$ cat config.mk
export PLATFORM = asap7
export DESIGN_NAME = boot_loader_ctrl_flat
export DESIGN_NICKNAME = d
export VERILOG_FILES = /design/src/rtl/boot_loader_ctrl_pkg.sv /design/src/rtl/boot_loader_ctrl_if.sv /design/src/rtl/boot_loader_ctrl_word_assembler.sv /design/src/rtl/boot_loader_ctrl.sv /design/src/flat_wrapper.sv
export SDC_FILE = /design/constraint.sdc
export NUM_CORES = 1
export LEC_CHECK = 0
export ABC_CLOCK_PERIOD_IN_PS = 440
export BUFFER_PORTS_ARGS = -buffer_cell BUFx2_ASAP7_75t_R
export CORE_MARGIN = 1
export CORE_UTILIZATION = 59
export CORNER = TC
export DETAILED_ROUTE_END_ITERATION = 16
export HOLD_SLACK_MARGIN = 5.0
export PLACE_DENSITY_LB_ADDON = 0.15
export SYNTH_ARGS = -nofsm -noshare
export SYNTH_HDL_FRONTEND = slang
export SYNTH_SLANG_ARGS = --single-unit
$ cat constraint.sdc
# times in ps, capacitances in fF
create_clock -name clk -period 440 [get_ports clk]
set_input_delay 66 -clock clk [delete_from_list [all_inputs] [get_ports clk]]
set_output_delay 66 -clock clk [all_outputs]
set_load 5 [all_outputs]
$ cat src/rtl/boot_loader_ctrl_pkg.sv
// Shared command codes and FSM state encoding for the boot loader.
// Host protocol is little-endian: CMD, CNT_LO, CNT_HI, then CNT 4-byte words.
package boot_loader_ctrl_pkg;

  localparam logic [7:0] CMD_LOAD_I = 8'hA5;
  localparam logic [7:0] CMD_LOAD_D = 8'h5A;
  localparam logic [7:0] CMD_RUN    = 8'hF0;
  localparam logic [7:0] CMD_HALT   = 8'h0F;

  typedef enum logic [2:0] {
    ST_IDLE,
    ST_CNT_LO,
    ST_CNT_HI,
    ST_DATA,
    ST_WRITE,
    ST_RUN,
    ST_ERROR
  } state_t;

  function automatic logic is_load_cmd(input logic [7:0] b);
    return (b == CMD_LOAD_I) || (b == CMD_LOAD_D);
  endfunction

endpackage

$ cat src/rtl/boot_loader_ctrl_if.sv
// Host byte stream into the boot loader; a byte moves when s_valid && s_ready.
// master = byte source (UART RX / debug FIFO), slave = boot_loader_ctrl.
interface boot_loader_ctrl_if;

  logic [7:0] s_dat;
  logic       s_valid;
  logic       s_ready;

  modport master (
    output s_dat,
    output s_valid,
    input  s_ready
  );

  modport slave (
    input  s_dat,
    input  s_valid,
    output s_ready
  );

endinterface

$ cat src/rtl/boot_loader_ctrl_word_assembler.sv
// Packs accepted bytes LSB-first into a word; word_vld is combinational with the last byte.
// No storage beyond one word; caller gates byte_vld, clear drops any partial word.
module boot_loader_ctrl_word_assembler #(
  parameter int DATA_WIDTH = 32
) (
  input  logic                  clk,
  input  logic                  rst,
  input  logic                  clear,
  input  logic                  byte_vld,
  input  logic [7:0]            byte_dat,
  output logic                  word_vld,
  output logic [DATA_WIDTH-1:0] word_dat
);

  localparam int LANES = DATA_WIDTH / 8;
  localparam int IDX_W = (LANES > 1) ? $clog2(LANES) : 1;

  logic [IDX_W-1:0]      byte_idx;
  logic [DATA_WIDTH-1:0] shift_q;

  always_comb begin
    word_dat = shift_q;
    word_dat[{byte_idx, 3'b000} +: 8] = byte_dat;
    word_vld = byte_vld && (byte_idx == IDX_W'(LANES - 1));
  end

  always_ff @(posedge clk or negedge rst) begin
    if (!rst) begin
      byte_idx <= '0;
      shift_q  <= '0;
    end else if (clear) begin
      byte_idx <= '0;
      shift_q  <= '0;
    end else if (byte_vld) begin
      shift_q  <= word_dat;
      byte_idx <= byte_idx + 1'b1;
    end
  end

endmodule

$ cat src/rtl/boot_loader_ctrl.sv
// Loads instruction/data BRAM from a host byte stream, then releases the core; write strobe
// follows the 4th byte of a word by one cycle, s_ready drops only in WRITE, ERROR and reset.
module boot_loader_ctrl
  import boot_loader_ctrl_pkg::*;
#(
  parameter int DATA_WIDTH  = 32,
  parameter int ADDR_WIDTH  = 10,
  parameter int DEPTH_WORDS = 256
) (
  input  logic                  clk,
  input  logic                  rst,
  boot_loader_ctrl_if.slave     host,
  output logic [ADDR_WIDTH-1:0] i_w_addr,
  output logic [DATA_WIDTH-1:0] i_w_dat,
  output logic                  i_w_enb,
  output logic [ADDR_WIDTH-1:0] d_w_addr,
  output logic [DATA_WIDTH-1:0] d_w_dat,
  output logic                  d_w_enb,
  output logic                  init_done,
  output logic                  pc_stall,
  output logic                  i_r_enb,
  output logic                  rd_enbl,
  output logic                  load_done,
  output logic                  err
);

  state_t                state;
  logic                  s_ready_q;
  logic                  tgt_d;
  logic [7:0]            cnt_lo_q;
  logic [15:0]           count_q;
  logic [15:0]           word_idx;
  logic [15:0]           cnt_next;
  logic [15:0]           word_idx_next;
  logic [ADDR_WIDTH-1:0] wr_addr;
  logic                  accept;
  logic                  asm_clear;
  logic                  asm_byte_vld;
  logic                  asm_word_vld;
  logic [DATA_WIDTH-1:0] asm_word_dat;

  assign host.s_ready  = s_ready_q;
  assign accept        = host.s_valid && s_ready_q;
  assign cnt_next      = {host.s_dat, cnt_lo_q};
  assign word_idx_next = word_idx + 16'd1;
  assign wr_addr       = {word_idx[ADDR_WIDTH-3:0], 2'b00};
  assign asm_byte_vld  = accept && (state == ST_DATA);
  // Outside a load the assembler is held empty so a fresh load never sees stale lanes.
  assign asm_clear     = (state != ST_DATA) && (state != ST_WRITE);

  boot_loader_ctrl_word_assembler #(
    .DATA_WIDTH(DATA_WIDTH)
  ) u_word_asm (
    .clk      (clk),
    .rst      (rst),
    .clear    (asm_clear),
    .byte_vld (asm_byte_vld),
    .byte_dat (host.s_dat),
    .word_vld (asm_word_vld),
    .word_dat (asm_word_dat)
  );

  always_ff @(posedge clk or negedge rst) begin
    if (!rst) begin
      state     <= ST_IDLE;
      s_ready_q <= 1'b0;
      tgt_d     <= 1'b0;
      cnt_lo_q  <= '0;
      count_q   <= '0;
      word_idx  <= '0;
      i_w_addr  <= '0;
      i_w_dat   <= '0;
      i_w_enb   <= 1'b0;
      d_w_addr  <= '0;
      d_w_dat   <= '0;
      d_w_enb   <= 1'b0;
      init_done <= 1'b0;
      pc_stall  <= 1'b1;
      i_r_enb   <= 1'b0;
      rd_enbl   <= 1'b0;
      load_done <= 1'b0;
      err       <= 1'b0;
    end else begin
      i_w_enb   <= 1'b0;
      d_w_enb   <= 1'b0;
      load_done <= 1'b0;
      s_ready_q <= 1'b1;

      case (state)
        ST_IDLE: begin
          if (accept) begin
            if (is_load_cmd(host.s_dat)) begin
              tgt_d <= (host.s_dat == CMD_LOAD_D);
              state <= ST_CNT_LO;
            end else if (host.s_dat == CMD_RUN) begin
              state     <= ST_RUN;
              pc_stall  <= 1'b0;
              init_done <= 1'b1;
              i_r_enb   <= 1'b1;
              rd_enbl   <= 1'b1;
            end else begin
              state     <= ST_ERROR;
              err       <= 1'b1;
              s_ready_q <= 1'b0;
            end
          end
        end

        ST_CNT_LO: begin
          if (accept) begin
            cnt_lo_q <= host.s_dat;
            state    <= ST_CNT_HI;
          end
        end

        ST_CNT_HI: begin
          if (accept) begin
            count_q <= cnt_next;
            if (cnt_next == 16'd0) begin
              state     <= ST_IDLE;
              load_done <= 1'b1;
            end else if (cnt_next > 16'(DEPTH_WORDS)) begin
              state     <= ST_ERROR;
              err       <= 1'b1;
              s_ready_q <= 1'b0;
            end else begin
              word_idx <= '0;
              state    <= ST_DATA;
            end
          end
        end

        ST_DATA: begin
          if (asm_word_vld) begin
            state     <= ST_WRITE;
            s_ready_q <= 1'b0;
            if (tgt_d) begin
              d_w_enb  <= 1'b1;
              d_w_addr <= wr_addr;
              d_w_dat  <= asm_word_dat;
            end else begin
              i_w_enb  <= 1'b1;
              i_w_addr <= wr_addr;
              i_w_dat  <= asm_word_dat;
            end
          end
        end

        ST_WRITE: begin
          word_idx <= word_idx_next;
          if (word_idx_next == count_q) begin
            state     <= ST_IDLE;
            load_done <= 1'b1;
          end else begin
            state <= ST_DATA;
          end
        end

        ST_RUN: begin
          // Anything but HALT is consumed and dropped while the core runs.
          if (accept && (host.s_dat == CMD_HALT)) begin
            state     <= ST_IDLE;
            pc_stall  <= 1'b1;
            init_done <= 1'b0;
            i_r_enb   <= 1'b0;
            rd_enbl   <= 1'b0;
          end
        end

        default: begin
          state     <= ST_ERROR;
          s_ready_q <= 1'b0;
          err       <= 1'b1;
          pc_stall  <= 1'b1;
          init_done <= 1'b0;
          i_r_enb   <= 1'b0;
          rd_enbl   <= 1'b0;
        end
      endcase
    end
  end

endmodule

$ cat src/flat_wrapper.sv
// flat-port wrapper written by rule: the top's interface ports become plain ports
module boot_loader_ctrl_flat import boot_loader_ctrl_pkg::*;
#(
  parameter int DATA_WIDTH  = 32,
  parameter int ADDR_WIDTH  = 10,
  parameter int DEPTH_WORDS = 256
)
  (clk, rst, i_w_addr, i_w_dat, i_w_enb, d_w_addr, d_w_dat, d_w_enb, init_done, pc_stall, i_r_enb, rd_enbl, load_done, err, host_s_dat, host_s_valid, host_s_ready);
  boot_loader_ctrl_if host_i ();
  input  logic clk;
  input  logic rst;
  output logic [ADDR_WIDTH-1:0] i_w_addr;
  output logic [DATA_WIDTH-1:0] i_w_dat;
  output logic i_w_enb;
  output logic [ADDR_WIDTH-1:0] d_w_addr;
  output logic [DATA_WIDTH-1:0] d_w_dat;
  output logic d_w_enb;
  output logic init_done;
  output logic pc_stall;
  output logic i_r_enb;
  output logic rd_enbl;
  output logic load_done;
  output logic err;
  input wire logic [$bits(host_i.s_dat)-1:0] host_s_dat;
  input wire logic [$bits(host_i.s_valid)-1:0] host_s_valid;
  output wire logic [$bits(host_i.s_ready)-1:0] host_s_ready;
  assign host_i.s_dat = host_s_dat;
  assign host_i.s_valid = host_s_valid;
  assign host_s_ready = host_i.s_ready;
  boot_loader_ctrl #(.DATA_WIDTH(DATA_WIDTH), .ADDR_WIDTH(ADDR_WIDTH), .DEPTH_WORDS(DEPTH_WORDS)) u_core (.clk(clk), .rst(rst), .host(host_i), .i_w_addr(i_w_addr), .i_w_dat(i_w_dat), .i_w_enb(i_w_enb), .d_w_addr(d_w_addr), .d_w_dat(d_w_dat), .d_w_enb(d_w_enb), .init_done(init_done), .pc_stall(pc_stall), .i_r_enb(i_r_enb), .rd_enbl(rd_enbl), .load_done(load_done), .err(err));
endmodule
$ cat asap7_excerpts/config.mk
# From asap7/config.mk (excerpt)
# The design's config.mk overrides what is set with ?=.
export DONT_USE_CELLS          = *x1p*_ASAP7* *xp*_ASAP7*
export DONT_USE_CELLS          += SDF* ICG*
export IO_PLACER_H             ?= M4
export IO_PLACER_V             ?= M5
export MIN_ROUTING_LAYER       ?= M2
export MIN_CLK_ROUTING_LAYER   ?= M4
export MAX_ROUTING_LAYER       ?= M7
$ cat asap7_excerpts/tech.lef
# From asap7/lef/asap7_tech_1x_201209.lef (excerpt)
LAYER M2
  TYPE ROUTING ;
  DIRECTION HORIZONTAL ;
  WIDTH 0.018 ;
  PITCH 0.045 0.036 ;
END M2
LAYER M3
  TYPE ROUTING ;
  DIRECTION VERTICAL ;
  PITCH 0.036 ;
  WIDTH 0.018 ;
END M3
LAYER M4
  TYPE ROUTING ;
  DIRECTION HORIZONTAL ;
  PITCH 0.048 ;
  WIDTH 0.024 ;
END M4
LAYER M5
  TYPE ROUTING ;
  DIRECTION VERTICAL ;
  PITCH 0.048 ;
  WIDTH 0.024 ;
END M5
LAYER M6
  TYPE ROUTING ;
  DIRECTION HORIZONTAL ;
  PITCH 0.064 ;
  WIDTH 0.032 ;
END M6
LAYER M7
  TYPE ROUTING ;
  DIRECTION VERTICAL ;
  PITCH 0.064 ;
  WIDTH 0.032 ;
  TYPE ROUTING ;
  DIRECTION VERTICAL ;
END M7
# From asap7/lef/asap7sc7p5t_28_R_1x_220121a.lef (excerpt)
SITE asap7sc7p5t
  CLASS CORE ;
  SIZE 0.054 BY 0.270 ;
END asap7sc7p5t
$ cat asap7_excerpts/setRC.tcl
# From asap7/setRC.tcl (excerpt)
# kohm/um and fF/um, for estimates until the routed wires are extracted.
set_layer_rc -layer M2 -resistance 4.62311E-02 -capacitance 1.84542E-01
set_layer_rc -layer M3 -resistance 3.63251E-02 -capacitance 1.53955E-01
set_layer_rc -layer M4 -resistance 2.03083E-02 -capacitance 1.89434E-01
set_layer_rc -layer M5 -resistance 1.93005E-02 -capacitance 1.71593E-01
set_layer_rc -layer M6 -resistance 1.18619E-02 -capacitance 1.76146E-01
set_layer_rc -layer M7 -resistance 1.25311E-02 -capacitance 1.47030E-01
set_wire_rc -signal -resistance 3.23151E-02 -capacitance 1.73323E-01
set_wire_rc -clock -resistance 5.13971E-02 -capacitance 1.44549E-01
$ cat asap7_excerpts/cells.lib
/* Excerpt of the cell library that the flow read, with its values unchanged. Cells: for some kinds
   of gate, the type with the most instances after synthesis of the first run. Some cells of the
   worst setup path after layout of the first run are included. Some of that path's arcs have their
   delay table, with only the index points near the path's slews and loads. Where several tables fit
   an arc's edges, the slowest sets its delay; tables that set no delay on this path are left out.
   Further tables are examples, with their first few index points only. All files have the units and
   conditions of the first. Other cells, attributes and tables are omitted. */
/* asap7/lib/NLDM/asap7sc7p5t_AO_RVT_TT_nldm_211120.lib.gz */
library (asap7sc7p5t_AO_RVT_TT_nldm_211120) {
  delay_model : table_lookup;
  capacitive_load_unit (1,ff);
  leakage_power_unit : "1pW";
  time_unit : "1ps";
  voltage_unit : "1V";
  nom_temperature : 25;
  nom_voltage : 0.7;
  operating_conditions (PVT_0P7V_25C) {
    process : 1;
    temperature : 25;
    voltage : 0.7;
  }
  lu_table_template (delay_template_7x7_x1) {
    variable_1 : input_net_transition;
    variable_2 : total_output_net_capacitance;
  }
  cell (AO21x1_ASAP7_75t_R) {
    area : 0.08748;
    pin (Y) {
      direction : output;
      function : "(A1 * A2) + (B)";
      timing () {
        related_pin : "B";
        timing_sense : positive_unate;
        timing_type : combinational;
        when : "(!A1 * A2)";
        cell_rise (delay_template_7x7_x1) {
          index_1 ("5, 10");
          index_2 ("0.72, 1.44, 2.88");
          values ( \
            "13.7514, 16.8361, 22.6744", \
            "15.5146, 18.6053, 24.4576" \
          );
        }
      }
    }
    pin (A1) {
      direction : input;
      capacitance : 0.556025;
    }
    pin (A2) {
      direction : input;
      capacitance : 0.57002;
    }
    pin (B) {
      direction : input;
      capacitance : 0.570737;
    }
  }
}
/* asap7/lib/NLDM/asap7sc7p5t_INVBUF_RVT_TT_nldm_220122.lib.gz */
library (asap7sc7p5t_INVBUF_RVT_TT_nldm_211120) {
  lu_table_template (delay_template_7x7_x1) {
    variable_1 : input_net_transition;
    variable_2 : total_output_net_capacitance;
  }
  cell (BUFx6f_ASAP7_75t_R) {
    area : 0.1458;
    pin (Y) {
      direction : output;
      function : "A";
      timing () {
        related_pin : "A";
        timing_sense : positive_unate;
        timing_type : combinational;
        cell_rise (delay_template_7x7_x1) {
          index_1 ("40, 80, 160, 320");
          index_2 ("11.52, 23.04, 46.08");
          values ( \
            "31.4782, 39.4574, 54.9336", \
            "38.4662, 46.4557, 61.9693", \
            "47.886, 55.9021, 71.342", \
            "60.1395, 68.4044, 83.7605" \
          );
        }
      }
    }
    pin (A) {
      direction : input;
      capacitance : 1.20287;
    }
  }
  cell (INVx1_ASAP7_75t_R) {
    area : 0.04374;
    leakage_power () {
      value : 51.1588;
    }
    pin (Y) {
      direction : output;
      function : "!A";
    }
    pin (A) {
      direction : input;
      capacitance : 0.619928;
    }
  }
  cell (INVx2_ASAP7_75t_R) {
    area : 0.05832;
    pin (Y) {
      direction : output;
      function : "!A";
      timing () {
        related_pin : "A";
        timing_sense : negative_unate;
        timing_type : combinational;
        cell_rise (delay_template_7x7_x1) {
          index_1 ("20, 40, 80");
          index_2 ("2.88, 5.76, 11.52, 23.04, 46.08");
          values ( \
            "14.8192, 20.7805, 32.1129, 54.7735, 100.292", \
            "20.0835, 27.8112, 39.6002, 62.1793, 107.58", \
            "27.2426, 38.1003, 53.869, 77.4781, 122.866" \
          );
        }
      }
    }
    pin (A) {
      direction : input;
      capacitance : 1.19281;
    }
  }
}
/* asap7/lib/NLDM/asap7sc7p5t_OA_RVT_TT_nldm_211120.lib.gz */
library (asap7sc7p5t_OA_RVT_TT_nldm_211120) {
  cell (OA21x2_ASAP7_75t_R) {
    area : 0.10206;
    leakage_power () {
      value : 177.822;
    }
    pin (Y) {
      direction : output;
      function : "(A1 * B) + (A2 * B)";
    }
    pin (A1) {
      direction : input;
      capacitance : 0.554684;
    }
    pin (A2) {
      direction : input;
      capacitance : 0.584891;
    }
    pin (B) {
      direction : input;
      capacitance : 0.572654;
    }
  }
}
/* asap7/lib/NLDM/asap7sc7p5t_SEQ_RVT_TT_nldm_220123.lib */
library (asap7sc7p5t_SEQ_RVT_TT_nldm_220123) {
  power_lut_template (passive_power_template_7x1) {
    variable_1 : input_transition_time;
  }
  cell (DFFASRHQNx1_ASAP7_75t_R) {
    area : 0.37908;
    leakage_power () {
      value : 288.555;
    }
    pin (QN) {
      direction : output;
      function : "IQN";
    }
    pin (CLK) {
      direction : input;
      capacitance : 0.462899;
      internal_power () {
        when : "(!D * !RESETN * !SETN * !QN)";
        rise_power (passive_power_template_7x1) {
          index_1 ("5, 10");
          values ( \
            "0.267014, 0.264108" \
          );
        }
      }
    }
    pin (D) {
      direction : input;
      capacitance : 0.561679;
    }
    pin (RESETN) {
      direction : input;
      capacitance : 0.73979;
    }
    pin (SETN) {
      direction : input;
      capacitance : 1.07945;
    }
    ff (IQN,IQNN) {
      clear : "!SETN";
      clocked_on : "CLK";
      next_state : "!D";
      preset : "!RESETN";
    }
  }
}
/* asap7/lib/NLDM/asap7sc7p5t_SIMPLE_RVT_TT_nldm_211120.lib.gz */
library (asap7sc7p5t_SIMPLE_RVT_TT_nldm_211120) {
  lu_table_template (delay_template_7x7_x1) {
    variable_1 : input_net_transition;
    variable_2 : total_output_net_capacitance;
  }
  cell (AND2x4_ASAP7_75t_R) {
    area : 0.1458;
    pin (Y) {
      direction : output;
      function : "(A * B)";
      timing () {
        related_pin : "A";
        timing_sense : positive_unate;
        timing_type : combinational;
        cell_rise (delay_template_7x7_x1) {
          index_1 ("20, 40, 80");
          index_2 ("11.52, 23.04");
          values ( \
            "32.4097, 44.1391", \
            "36.3177, 48.1194", \
            "41.8738, 53.7463" \
          );
        }
      }
    }
    pin (A) {
      direction : input;
      capacitance : 1.02282;
    }
    pin (B) {
      direction : input;
      capacitance : 0.986417;
    }
  }
  cell (NAND2x1_ASAP7_75t_R) {
    area : 0.08748;
    pin (Y) {
      direction : output;
      function : "(!A) + (!B)";
      timing () {
        related_pin : "B";
        timing_sense : negative_unate;
        timing_type : combinational;
        cell_fall (delay_template_7x7_x1) {
          index_1 ("5, 10, 20, 40");
          index_2 ("2.88, 5.76");
          values ( \
            "12.8212, 21.0656", \
            "14.4145, 22.6994", \
            "17.7457, 25.9856", \
            "23.1671, 32.7547" \
          );
        }
      }
    }
    pin (A) {
      direction : input;
      capacitance : 0.990183;
    }
    pin (B) {
      direction : input;
      capacitance : 0.990331;
    }
  }
  cell (OR2x2_ASAP7_75t_R) {
    area : 0.08748;
    pin (Y) {
      direction : output;
      function : "(A) + (B)";
      timing () {
        related_pin : "B";
        timing_sense : positive_unate;
        timing_type : combinational;
        cell_fall (delay_template_7x7_x1) {
          index_1 ("20, 40");
          index_2 ("11.52, 23.04");
          values ( \
            "46.491, 65.5452", \
            "52.54, 71.5134" \
          );
        }
      }
    }
    pin (A) {
      direction : input;
      capacitance : 0.506717;
    }
    pin (B) {
      direction : input;
      capacitance : 0.520764;
    }
  }
}
Word-level counts from Yosys, hierarchy flattened. Index checks and enable logic that the tools add are counted.

Bits in latches: 0. Output and inout bits: 93. Memories kept: 0. Memory bits (read-only): 0. Word-level logic and storage cells: 128. Flip-flop bits (word level): 165. RAM bits: 0.

Div/mod/pow operators: 0. Eq/ne operators: 24. Reduce and logical (&&, ||, !) cells: 22. Muxes and demuxes: 55. Shift operators: 2. Order comparisons: 1. Multiply operators: 0. Bitwise gates (word level): 3. Add/subtract/negate cells: 3.

Operators by type and width (count): 32-bit 2-to-1 mux (2); 16-bit 2-to-1 mux (3); 32-bit bitwise mux (1); 16-bit case mux with 2 select lines (1); 8-bit by 7-bit variable shift with 32-bit output, first input constant (1); 8-bit by 7-bit variable part select with 32-bit output (1); 1-bit 2-to-1 mux (30); 3-bit 2-to-1 mux (8); 3-bit case mux with 6 select lines (1); 16-bit by 1-bit adder with 16-bit output, second input constant (1); 16-bit equality test (1); 8-bit equality test, second input constant (2); 16-bit by 9-bit greater-than comparator with 1-bit output, second input constant (1); 16-bit logical NOT (1); 2-bit by 1-bit inequality test with 1-bit output, second input constant (7); 5-bit AND reduction (2); 1-bit case mux with 3 select lines (3); 3-bit AND reduction (3); 8-bit by 4-bit equality test with 1-bit output, second input constant (1); 8-bit by 7-bit equality test with 1-bit output, second input constant (1); 2-bit 2-to-1 mux (4); 2-bit inequality test, second input constant (4); 4-bit OR reduction (2); 5-bit negator with 7-bit output (1); other kinds (18) (28).

Longest topological paths before layout. Gate-level depths: netlist of the first run.

Word-level depth: 5. Mapped depth: 10. Depth with buffers taken out: 8.

Cells and area by module. From an unflattened synthesis of the first run, not the netlist that was laid out.

Cells, all modules: 933. Area, all modules: 130.243 sq um.

Modules (own cells, without submodules): boot_loader_ctrl (cells each 686, times used 1, area each 97.453 sq um, seq. area each 49.659 sq um); boot_loader_ctrl_word_assembler (cells each 247, times used 1, area each 32.790 sq um, seq. area each 12.889 sq um).

Worst setup path after synthesis of the first run. OpenSTA, ideal clock, no wires.

Kind: register to register. Start point: register u_core.word_idx[2]. End point: register u_core.load_done. Cell stages (with the launch flop): 9. Slack: 99.6 ps. Library setup time: 18.8 ps. Data required time: 421.2 ps. Data arrival time: 321.5 ps. Cells stage by stage: DFFASRHQNx1 -> BUFx6f -> OR4x1 -> OR5x1 -> XNOR2x2 -> XNOR2x1 -> AND4x1 -> AND4x1 -> AO21x2.

Cells in the longest elaborated chain, start to end: 4.

Ends and longest elaborated chain: start: declaration (RTL line boot_loader_ctrl.sv:32) `logic [15:0] word_idx;`; start signal: assignment (RTL line boot_loader_ctrl.sv:150) `word_idx <= word_idx_next;`; 16-bit by 1-bit adder with 16-bit output (RTL line boot_loader_ctrl.sv:45) `assign word_idx_next = word_idx + 16'd1;`; 16-bit equality test (RTL line boot_loader_ctrl.sv:151) `if (word_idx_next == count_q) begin`; 1-bit 2-to-1 mux (RTL line boot_loader_ctrl.sv:151); 1-bit case mux with 2 select lines (RTL line boot_loader_ctrl.sv:89) `case (state)`; end signal: assignment (RTL line boot_loader_ctrl.sv:81) `load_done <= 1'b0;`; end signal: assignment (RTL line boot_loader_ctrl.sv:86) `load_done <= 1'b0;`; end signal: assignment (RTL line boot_loader_ctrl.sv:153) `load_done <= 1'b1;`; end: declaration (RTL line boot_loader_ctrl.sv:23) `output logic load_done,`.

Every way passes these cells. A chain may end at the register's enable or synchronous reset.

Final worst setup path of the first run.
Start point: register u_core.s_ready_q, in the netlist u_core.host.s_ready. End point: register u_core.i_w_dat[27].

Cells in the longest elaborated chain, start to end: 4.

Ends and longest elaborated chain: start: declaration (RTL line boot_loader_ctrl.sv:28) `logic s_ready_q;`; start signal: assignment (RTL line boot_loader_ctrl.sv:66) `s_ready_q <= 1'b0;`; start signal: assignment (RTL line boot_loader_ctrl.sv:87) `s_ready_q <= 1'b1;`; start signal: assignment (RTL line boot_loader_ctrl.sv:104) `s_ready_q <= 1'b0;`; 1-bit logical AND (RTL line boot_loader_ctrl.sv:43) `assign accept = host.s_valid && s_ready_q;`; 1-bit logical AND (RTL line boot_loader_ctrl.sv:47) `assign asm_byte_vld = accept && (state == ST_DATA);`; 1-bit logical AND (RTL line boot_loader_ctrl_word_assembler.sv:24) `word_vld = byte_vld && (byte_idx == IDX_W'(LANES - 1));`; 3-bit AND reduction (no source line); end signal: assignment (RTL line boot_loader_ctrl.sv:144) `i_w_dat <= asm_word_dat;`; end: declaration (RTL line boot_loader_ctrl.sv:14) `output logic [DATA_WIDTH-1:0] i_w_dat,`.

Every way passes these cells.

Use of the excerpt's cells after synthesis of the first run.
Instances and area: DFFASRHQNx1 (count 157, total area 59.516 sq um); INVx1 (count 134, total area 5.861 sq um); OA21x2 (count 87, total area 8.879 sq um); AO21x1 (count 72, total area 6.299 sq um); NAND2x1 (count 40, total area 3.499 sq um); OR2x2 (count 17, total area 1.487 sq um); BUFx6f (count 3, total area 0.437 sq um); INVx2 (count 2, total area 0.117 sq um); AND2x4 (count 1, total area 0.146 sq um); types not in the excerpt (28) (count 313, total area 31.609 sq um); all cells (count 826, total area 117.850 sq um).

Worst setup path after layout of the first run, arc by arc. With extracted wires. A load is pins plus wire; the timer also models wire resistance, so a delay can differ from the table's value at that load.

Kind: register to register. Launch clock arrival: 85.0 ps.

Arcs: DFFASRHQNx1 (pins CLK to QN, edges rise to fall, wire delay to the input 0.0 ps, input slew 16.9 ps, output load 1.23 fF, cell delay 60.4 ps); INVx2 (pins A to Y, edges fall to rise, wire delay to the input 0.1 ps, input slew 25.5 ps, output load 4.36 fF, cell delay 19.5 ps); AND2x4 (pins A to Y, edges rise to rise, wire delay to the input 0.2 ps, input slew 25.2 ps, output load 19.33 fF, cell delay 38.5 ps); AND2x2 (pins A to Y, edges rise to rise, wire delay to the input 6.0 ps, input slew 54.4 ps, output load 1.68 fF, cell delay 29.6 ps); NAND2x1 (pins B to Y, edges rise to fall, wire delay to the input 0.1 ps, input slew 13.8 ps, output load 4.80 fF, cell delay 20.7 ps); OR2x2 (pins B to Y, edges fall to fall, wire delay to the input 0.6 ps, input slew 37.2 ps, output load 14.09 fF, cell delay 54.6 ps); INVx2 (pins A to Y, edges fall to rise, wire delay to the input 1.1 ps, input slew 57.2 ps, output load 16.30 fF, cell delay 54.2 ps); BUFx6f (pins A to Y, edges rise to rise, wire delay to the input 3.0 ps, input slew 83.6 ps, output load 23.61 fF, cell delay 43.7 ps); AND2x2 (pins B to Y, edges rise to rise, wire delay to the input 8.3 ps, input slew 50.4 ps, output load 0.60 fF, cell delay 28.8 ps); AO21x1 (pins B to Y, edges rise to rise, wire delay to the input 0.0 ps, input slew 9.5 ps, output load 0.70 fF, cell delay 15.2 ps).

Data arrival time: 469.7 ps. Data required time: 503.9 ps. Slack: 34.2 ps.

==> impl_metrics.py, run 1 <==
metrics = {
    "status": {
        "status": "complete, no violations",
    },
    "setup_path": {
        "critPathMaxFanout": 29,
        "r2r_slack_ps": 34,
        "reg2reg_from": "u_core.host.s_ready",
        "crit_chain": "INVx2, AND2x4, AND2x2, NAND2x1, OR2x2, INVx2, BUFx6f, AND2x2, AO21x1",
        "worstRegToRegCells": 9,
        "critPathCaptureType": "flop",
        "reg2reg_to": "u_core.i_w_dat[27]",
        "critPathSlowestCell": "DFFASRHQNx1",
        "arrival_ps": 470,
        "slowest_delay_ps": 60,
        "startpoint_type": "flop",
        "critPathKind": "flop to flop",
        "critPathTopFamily": "simple AND/OR/NAND/NOR gates",
        "required_ps": 504,
        "cp_num_buf_inv": 3,
    },
    "routing": {
        "first_pass_iters": 4,
        "antenna_left": 0,
        "drc_errors": 0,
        "drt_iter0_drc": 237,
        "via_per_inst": 7.09,
        "wl_um": 2320,
        "routedWlPerCell_um": 1.97,
        "vias": 8355,
    },
    "pwr": {
        "p_total_uw": 651,
        "p_per_area_nw_per_um2": 4730,
        "p_leak_nw": 117,
        "ir_drop_uv": 2700,
    },
    "clock_tree": {
        "clk_latency_ps": 85,
        "cts_root_buf": "BUFx4",
        "numCtsBuffers": 17,
        "cts_tree": "done",
        "clock_path_buffers": 2,
        "clock_sinks": 157,
        "htree_levels": 4,
        "clk_pin_slew_worst_paths_ps": 17,
        "cts_setup_buffers": 0,
    },
    "grt": {
        "grt_max_degree": 58,
        "grt_usage_pct": 10.9,
        "grt_pass1_vias": 7274,
        "overflow": 0,
        "grt_first_pass_wirelength_um": 3690,
    },
    "yosys": {
        "yosysUniqueCellTypes": 37,
        "ys_ff_latch": 157,
        "syn_inst": 826,
        "avgSynthCellArea_um2": 0.143,
        "synth.cell_area_um2": 118,
        "synth-async-reset-ratio_pct": 100,
        "ys.flop_type": "DFFASRHQNx1",
        "ys_seq_area_share_pct": 50.5,
        "ys_warn_count": 1,
    },
    "cells_and_area": {
        "n_antenna_cell": 0,
        "regArea_um2": 59.5,
        "fillCellCount": 1070,
        "layout_common_cells": "157 x DFFASRHQNx1, 157 x TIEHIx1, 133 x INVx1, 99 x BUFx2, 87 x OA21x2",
        "drive_gt1_share_pct": 29.0,
        "area_growth_pct": 16.7,
        "fin_nets": 1073,
        "multi_input_area_um2": 47.2,
        "final_cell_area_um2": 138,
    },
    "timing": {
        "fin_crit_sh_pct": 92.2,
        "setup_viol": 0,
        "slew_headroom_pct": 40.6,
        "final_period_minus_worst_setup_slack_ps": 406,
        "skew_ps": 6.45,
        "final.setup.tns_ps": 0,
        "grt_setup_unrepaired": "false",
        "tightest_slew_ps": 190,
        "fmax_mhz": 2460,
        "slew_viol_final": 0,
        "finalHoldViolCount": 0,
    },
    "floorplan": {
        "die_area_um2": 260,
        "die_x_um": 16.1,
        "floorplan.initialDensity_pct": 59.6,
        "ios": 104,
        "core_um2": 198,
        "die_h_um": 16.1,
        "placementRows": 52,
    },
    "placement": {
        "place_area_um2": 132,
        "io_buffers": 99,
        "dp.final_hpwl_um": 1630,
        "routabilityCongestion": 0.549,
    },
    "flow_run": {
        "cap_violations": 0,
    },
    "hold_path": {
        "hold_path.class": "primary input to asynchronous set/reset pin",
    },
}
per-stage QoR:
| stage | hold WS (ps) | instances | utilization, % | setup WS (ps) |
|---|---|---|---|---|
| 6_report | 8.60 | 1178 | 69.5 | 34.2 |
| 5_1_grt | 6.11 | 1178 | 69.5 | 22.3 |
| 4_1_cts | 19.0 | 1178 | 69.5 | 46.2 |
| 3_5_place_dp | 60.0 | 1146 | 66.9 | 38.3 |
| 3_3_place_gp | 58.6 | 1146 | 66.9 | 45.4 |
| 2_1_floorplan | 39.3 | 985 | - | 99.7 |
synthesized netlist by cell type, types with 4 or more instances:
| cell | number | area (µm²) |
|---|---|---|
| DFFASRHQNx1 | 157 | 59.5 |
| INVx1 | 134 | 5.86 |
| OA21x2 | 87 | 8.88 |
| AO21x1 | 72 | 6.30 |
| BUFx2 | 54 | 3.94 |
| OR3x1 | 50 | 4.37 |
| AND3x1 | 41 | 3.59 |
| NAND2x1 | 40 | 3.50 |
| AO32x1 | 29 | 3.38 |
| AND2x2 | 24 | 2.10 |
| NOR2x1 | 18 | 1.57 |
| OR2x2 | 17 | 1.49 |
| XNOR2x2 | 15 | 2.41 |
| AOI21x1 | 14 | 1.63 |
| AND4x1 | 9 | 0.919 |
| OAI21x1 | 9 | 1.05 |
| BUFx3 | 8 | 0.700 |
| OR4x1 | 8 | 0.816 |
| NOR3x1 | 5 | 0.802 |
| OAI22x1 | 5 | 0.729 |
| XOR2x2 | 4 | 0.642 |
metal layers:
layer	share of wire, %	wire length (µm)	GRT usage, %
M7	0	0	0
M6	0	0	0
M5	1.6	37	1.79
M4	14	323	3.57
M3	47	1100	20.5
M2	37	860	28.2
worst max-delay path by stage:
stage                                    end  slack [ps]                 from  depth (start not counted)
after detailed placement  u_core.i_w_addr[8]          38         host_s_valid                          9
after global placement    u_core.i_w_addr[8]          45         host_s_valid                          9
after global routing      u_core.i_w_addr[6]          22  u_core.host.s_ready                          9
after floorplan             u_core.load_done         100   u_core.word_idx[2]                          8
after CTS                 u_core.i_w_addr[6]          46  u_core.host.s_ready                          9
final                     u_core.i_w_dat[27]          34  u_core.host.s_ready                          9
power breakdown:
part | total (mW) | switching [mW] | internal [mW]
registers | 0.252 | 0 | 0.252
clock network | 0.368 | 0.170 | 0.198
logic | 0.0308 | 0.0262 | 0.00456
registers in the layout (all words and copies together), names as in the netlist, 2 cells and up:
register	flops
u_core.u_word_asm.byte_idx	2
u_core.i_w_dat	32
u_core.d_w_dat	32
u_core.d_w_addr	8
u_core.state	3
u_core.u_word_asm.shift_q	24
u_core.cnt_lo_q	8
u_core.count_q	16
u_core.i_w_addr	8
u_core.word_idx	16
cells by family after synthesis:
family          after synthesis  share of synthesized area [%]
buf+inv                     201                           9.38
simple gates                219                           17.1
other cells                   2                         0.0742
xor+xnor                     22                           3.03
compound gates              225                           19.9
flops                       157                           50.5
layout make-up:
cell class	count	share of cell area [%]
Sequential cell	157	43.3
Clock buffer	20	2.87
Timing Repair Buffer	123	7.00
Clock inverter	11	0.880
Tap cell	104	2.20
Inverter	136	4.36
Tie cell	161	5.12
Multi-Input combinational cell	466	34.3
timing repair:
item,CTS,global route
resized for setup,0,0
hold endpoints to repair,1,0
hold buffers,1,0
(Power assumes the default switching activity.)
==> run 2: changes to the inputs <==
--- a/config.mk
+++ b/config.mk
@@ -7,6 +7,7 @@
 export LEC_CHECK = 0
 export ABC_CLOCK_PERIOD_IN_PS = 440
 export BUFFER_PORTS_ARGS = -buffer_cell BUFx2_ASAP7_75t_R
+export CORE_ASPECT_RATIO = 0.5
 export CORE_MARGIN = 1
 export CORE_UTILIZATION = 59
 export CORNER = TC
==> run 2 against run 1 <==
Compared with the run above: flip-flop and latch count is the same; clock skew down 1.3 ps; combinational power hardly changed; count of clock-buffer cells in the layout down 1; critical endpoint is now u_core.load_done; worst hold slack worse by 3.6 ps; largest power group unchanged; first-iteration DRC count decreased by 11%; register-to-register slack better by 13 ps; sequential power hardly changed.
==> impl_metrics.py, run 2 (same netlist as run 1, synthesis figures left out) <==
metrics = {
    "status": {
        "status": "complete, no violations",
    },
    "placement": {
        "routabilityCongestion": 0.569,
        "dp.final_hpwl_um": 1750,
        "io_buffers": 99,
        "dp.cells": 1116,
    },
    "pwr": {
        "ir_drop_uv": 2310,
        "p_leak_nw": 117,
        "p_total_uw": 657,
        "p_per_area_nw_per_um2": 4810,
    },
    "floorplan": {
        "die_h_um": 12.0,
        "ios": 104,
        "die_x_um": 22.0,
        "die_area_um2": 264,
        "floorplan.initialDensity_pct": 60.8,
        "placementRows": 36,
        "core_um2": 194,
    },
    "grt": {
        "grt_first_pass_wirelength_um": 3930,
        "grt_usage_pct": 11.5,
        "grt_pass1_vias": 7696,
        "overflow": 0,
        "grt_max_degree": 62,
    },
    "clock_tree": {
        "cts_tree": "done",
        "clk_pin_slew_worst_paths_ps": 17,
        "numCtsBuffers": 17,
        "clock_path_buffers": 2,
        "cts_root_buf": "BUFx4",
        "clk_latency_ps": 85,
        "clock_sinks": 157,
        "cts_setup_buffers": 0,
        "htree_levels": 4,
    },
    "timing": {
        "final_period_minus_worst_setup_slack_ps": 392,
        "finalHoldViolCount": 0,
        "fmax_mhz": 2550,
        "fin_hold_ws_ps": 4.97,
        "skew_ps": 5.12,
        "grt_setup_unrepaired": "false",
        "slew_viol_final": 0,
        "final.setup.tns_ps": 0,
        "setup_viol": 0,
        "fin_crit_sh_pct": 89.2,
        "slew_headroom_pct": 35.2,
        "tightest_slew_ps": 207,
    },
    "routing": {
        "first_pass_iters": 4,
        "wl_um": 2480,
        "routedWlPerCell_um": 2.16,
        "vias": 8535,
        "drc_errors": 0,
        "antenna_left": 0,
        "via_per_inst": 7.43,
        "drt_iter0_drc": 210,
    },
    "setup_path": {
        "crit_end": "u_core.load_done",
        "critPathLaunch": "u_core.word_idx[3]",
        "critPathCaptureType": "flop",
        "required_ps": 506,
        "startpoint_type": "flop",
        "arrival_ps": 458,
        "reg2reg_from": "u_core.word_idx[3]",
        "critPathMaxFanout": 9,
        "r2r_slack_ps": 48,
        "critPathKind": "flop to flop",
        "reg2reg_to": "u_core.load_done",
        "worstRegToRegCells": 8,
    },
    "flow_run": {
        "cap_violations": 0,
    },
    "cells_and_area": {
        "n_antenna_cell": 0,
        "area_growth_pct": 16.0,
        "drive_gt1_share_pct": 29.2,
        "fin_nets": 1075,
        "layout_common_cells": "157 x DFFASRHQNx1, 157 x TIEHIx1, 133 x INVx1, 99 x BUFx2, 87 x OA21x2",
        "reg_top3": "u_core.d_w_dat x32, u_core.i_w_dat x32, u_core.u_word_asm.shift_q x24",
        "layoutNonFillerInstCount": 1149,
    },
    "hold_path": {
        "hold_path.class": "primary input to asynchronous set/reset pin",
    },
}
[run 2: cell count changes in the layout (fill, tap and decap cells not counted), sizes merged]
cell | before | now
BUF | 143 | 144
INV | 146 | 148
[run 2: area by class of cell]
class                      count  area (µm²)
clock buffer                  19        3.72
clock inverter                13        1.55
fill                        1047        57.0
inverter                     136        5.99
multi-input combinational    466        47.2
sequential                   157        59.5
tap                           72        2.10
tie                          161        7.04
timing repair buffer         125        9.56
[run 2: how the worst min path moves through the flow]
stage | start | to | cells after the start
global route | rst | u_core.d_w_dat[4] | 2
CTS | rst | u_core.d_w_dat[4] | 2
detailed placement | u_core.pc_stall | u_core.pc_stall | 1
global placement | u_core.pc_stall | u_core.pc_stall | 1
floorplan | rst | u_core.pc_stall | 0
finish | rst | u_core.d_w_dat[4] | 2
[run 2: critical path, cell delays in order, from the launching register on]
cell and delay (ps):
DFFASRHQNx1 76, OR4x1 72, BUFx3 40, OR3x1 39, XNOR2x2 33, OA211x2 26, AND4x1 34, AND4x1 32
AO21x2 18
[run 2: timing repair]
item | 4_1_cts | 5_1_grt
resized for setup | 0 | 0
setup endpoints to repair | 0 | 0
hold buffers | 1 | 0
hold endpoints to repair | 6 | 0
[run 2: per-layer routing]
metal	wire length, µm	part of all wire [%]	global-route usage [%]
M3	1230	50	23.1
M6	0	0	0
M7	0	0	0
M2	865	35	26.9
M4	295	12	3.31
M5	84	3.4	3.27
[run 2: power breakdown]
part | internal, mW | switching, mW
logic | 0.00426 | 0.0266
clock network | 0.192 | 0.183
registers | 0.252 | 0
[run 2: per-stage QoR]
| step | instance area, µm² | setup slack (ps) | utilization, % |
|---|---|---|---|
| after CTS | 137 | 50.2 | 70.6 |
| after global routing | 137 | 39.3 | 70.6 |
| after floorplan | 125 | 99.7 | - |
| final | 137 | 47.6 | 70.6 |
| after global placement | 131 | 54.4 | 67.8 |
| after detailed placement | 131 | 52.0 | 67.8 |
==> run 3: changes to the inputs <==
--- a/config.mk
+++ b/config.mk
@@ -14,6 +14,7 @@
 export DETAILED_ROUTE_END_ITERATION = 16
 export HOLD_SLACK_MARGIN = 5.0
 export PLACE_DENSITY_LB_ADDON = 0.15
+export RECOVER_POWER = 100
 export SYNTH_ARGS = -nofsm -noshare
 export SYNTH_HDL_FRONTEND = slang
 export SYNTH_SLANG_ARGS = --single-unit
==> run 3 against run 2 <==
Compared with the run above: die area did not move; routed wire length barely moved; count of clock-buffer cells in the layout did not move; largest cell class unchanged.
==> impl_metrics.py, run 3 (same netlist as run 1, synthesis figures left out) <==
metrics = {
    "cells_and_area": {
        "reg_top3": "u_core.d_w_dat x32, u_core.i_w_dat x32, u_core.u_word_asm.shift_q x24",
        "n_antenna_cell": 0,
        "drive_gt1_share_pct": 29.0,
        "layout_common_cells": "157 x DFFASRHQNx1, 157 x TIEHIx1, 135 x INVx1, 108 x BUFx2, 87 x OA21x2",
        "regArea_um2": 59.5,
        "layoutNonFillerInstCount": 1149,
        "fillCellCount": 1048,
        "area_growth_pct": 15.8,
        "fin_nets": 1075,
        "multi_input_area_um2": 47.1,
    },
    "placement": {
        "dp.cells": 1116,
        "dp.final_hpwl_um": 1750,
        "io_buffers": 99,
        "routabilityCongestion": 0.569,
    },
    "setup_path": {
        "critPathMaxFanout": 26,
        "required_ps": 506,
        "critPathKind": "flop to flop",
        "startpoint_type": "flop",
        "cp_num_buf_inv": 3,
        "slowest_delay_ps": 57,
        "critPathTopFamily": "simple AND/OR/NAND/NOR gates",
        "crit_chain": "INVx1, AND2x2, AND2x2, NAND2x1, OR2x2, INVx1, BUFx3, NAND2x1, OA21x2",
        "r2r_slack_ps": 40,
        "critPathCaptureType": "flop",
        "critPathSlowestCell": "AND2x2",
        "reg2reg_to": "u_core.i_w_addr[7]",
        "arrival_ps": 466,
        "reg2reg_from": "u_core.host.s_ready",
        "worstRegToRegCells": 9,
    },
    "timing": {
        "fmax_mhz": 2500,
        "fin_crit_sh_pct": 90.8,
        "final.setup.tns_ps": 0,
        "finalHoldViolCount": 0,
        "slew_viol_final": 0,
        "final_period_minus_worst_setup_slack_ps": 400,
        "skew_ps": 5.14,
        "setup_viol": 0,
        "slew_headroom_pct": 1.94,
        "grt_setup_unrepaired": "false",
        "tightest_slew_ps": 314,
    },
    "hold_path": {
        "holdCritStartpoint": "host_s_valid",
        "hold_path.class": "primary input to flop",
        "min_to": "u_core.tgt_d",
        "whs_path_depth": 3,
    },
    "grt": {
        "grt_pass1_vias": 7696,
        "grt_usage_pct": 11.5,
        "grt_max_degree": 62,
        "grt_first_pass_wirelength_um": 3930,
        "overflow": 0,
    },
    "routing": {
        "antenna_left": 0,
        "routedWlPerCell_um": 2.16,
        "via_per_inst": 7.44,
        "vias": 8550,
        "drc_errors": 0,
        "drt_iter0_drc": 193,
        "first_pass_iters": 4,
        "wl_um": 2480,
    },
    "pwr": {
        "ir_drop_uv": 2310,
        "p_leak_nw": 116,
        "p_per_area_nw_per_um2": 4820,
    },
    "floorplan": {
        "die_x_um": 22.0,
        "ios": 104,
        "die_area_um2": 264,
        "core_um2": 194,
        "placementRows": 36,
        "floorplan.initialDensity_pct": 60.8,
        "die_h_um": 12.0,
    },
    "clock_tree": {
        "clk_pin_slew_worst_paths_ps": 17,
        "htree_levels": 4,
        "clk_latency_ps": 85,
        "cts_root_buf": "BUFx4",
        "cts.repair.resized": 0,
        "clock_sinks": 157,
        "cts_setup_buffers": 0,
        "cts_tree": "done",
        "numCtsBuffers": 17,
        "clock_path_buffers": 2,
    },
    "flow_run": {
        "cap_violations": 0,
    },
    "status": {
        "status": "complete, no violations",
    },
}
-- run 3: final cells by class --
cell class / count / share of cell area, %
flip-flops and latches: 157 / 43.6
multi-input cells: 466 / 34.5
repair buffers: 125 / 6.90
tie cells: 161 / 5.16
inverters: 136 / 4.37
clock buffers: 19 / 2.72
well taps: 72 / 1.54
clock inverters: 13 / 1.13
-- run 3: layer usage --
metal,vias to the layer above,routed length [µm],GRT usage (%)
M5,2,82,3.27
M7,-,0,0
M1,3039,-,-
M3,687,1240,23.1
M4,111,297,3.31
M6,0,0,0
M2,4711,863,26.9
-- run 3: timing repair --
| item | in CTS | in global routing |
|---|---|---|
| hold buffers | 1 | 0 |
| endpoints found under the setup margin | 0 | 0 |
| endpoints found under the hold margin | 6 | 0 |
-- run 3: worst max path at each step --
| stage | start | to | cells after the start |
|---|---|---|---|
| floorplan | u_core.word_idx[2] | u_core.load_done | 8 |
| global placement | host_s_dat[4] | u_core.word_idx[14] | 8 |
| detailed placement | host_s_dat[4] | u_core.word_idx[14] | 8 |
| CTS | u_core.word_idx[3] | u_core.load_done | 8 |
| global route | u_core.host.s_ready | u_core.i_w_addr[7] | 9 |
| finish | u_core.host.s_ready | u_core.i_w_addr[7] | 9 |
-- run 3: where the power goes --
| part | internal [mW] | total [mW] | switching (mW) |
|---|---|---|---|
| combinational | 0.00397 | 0.0306 | 0.0266 |
| clock | 0.192 | 0.375 | 0.183 |
| sequential | 0.252 | 0.252 | 0 |
-- run 3: worst reg2reg max path: stages (launching register included) --
cell and delay [ps]:
DFFASRHQNx1 57, INVx1 21, AND2x2 57, AND2x2 52, NAND2x1 19, OR2x2 51, INVx1 22, BUFx3 42
NAND2x1 35, OA21x2 24
-- run 3: metrics by stage --
stage | total power, mW | hold WS [ps] | area (µm²) | utilization (%) | worst slack (ps)
after floorplan | 0.276 | 39.3 | 125 | - | 99.7
after detailed placement | 0.289 | 59.7 | 131 | 67.8 | 52.0
after global routing | 0.673 | 20.6 | 136 | 70.4 | 24.6
after global placement | 0.289 | 58.8 | 131 | 67.8 | 54.4
final | 0.657 | 25.8 | 136 | 70.4 | 40.3
after CTS | 0.658 | 17.6 | 137 | 70.6 | 50.2
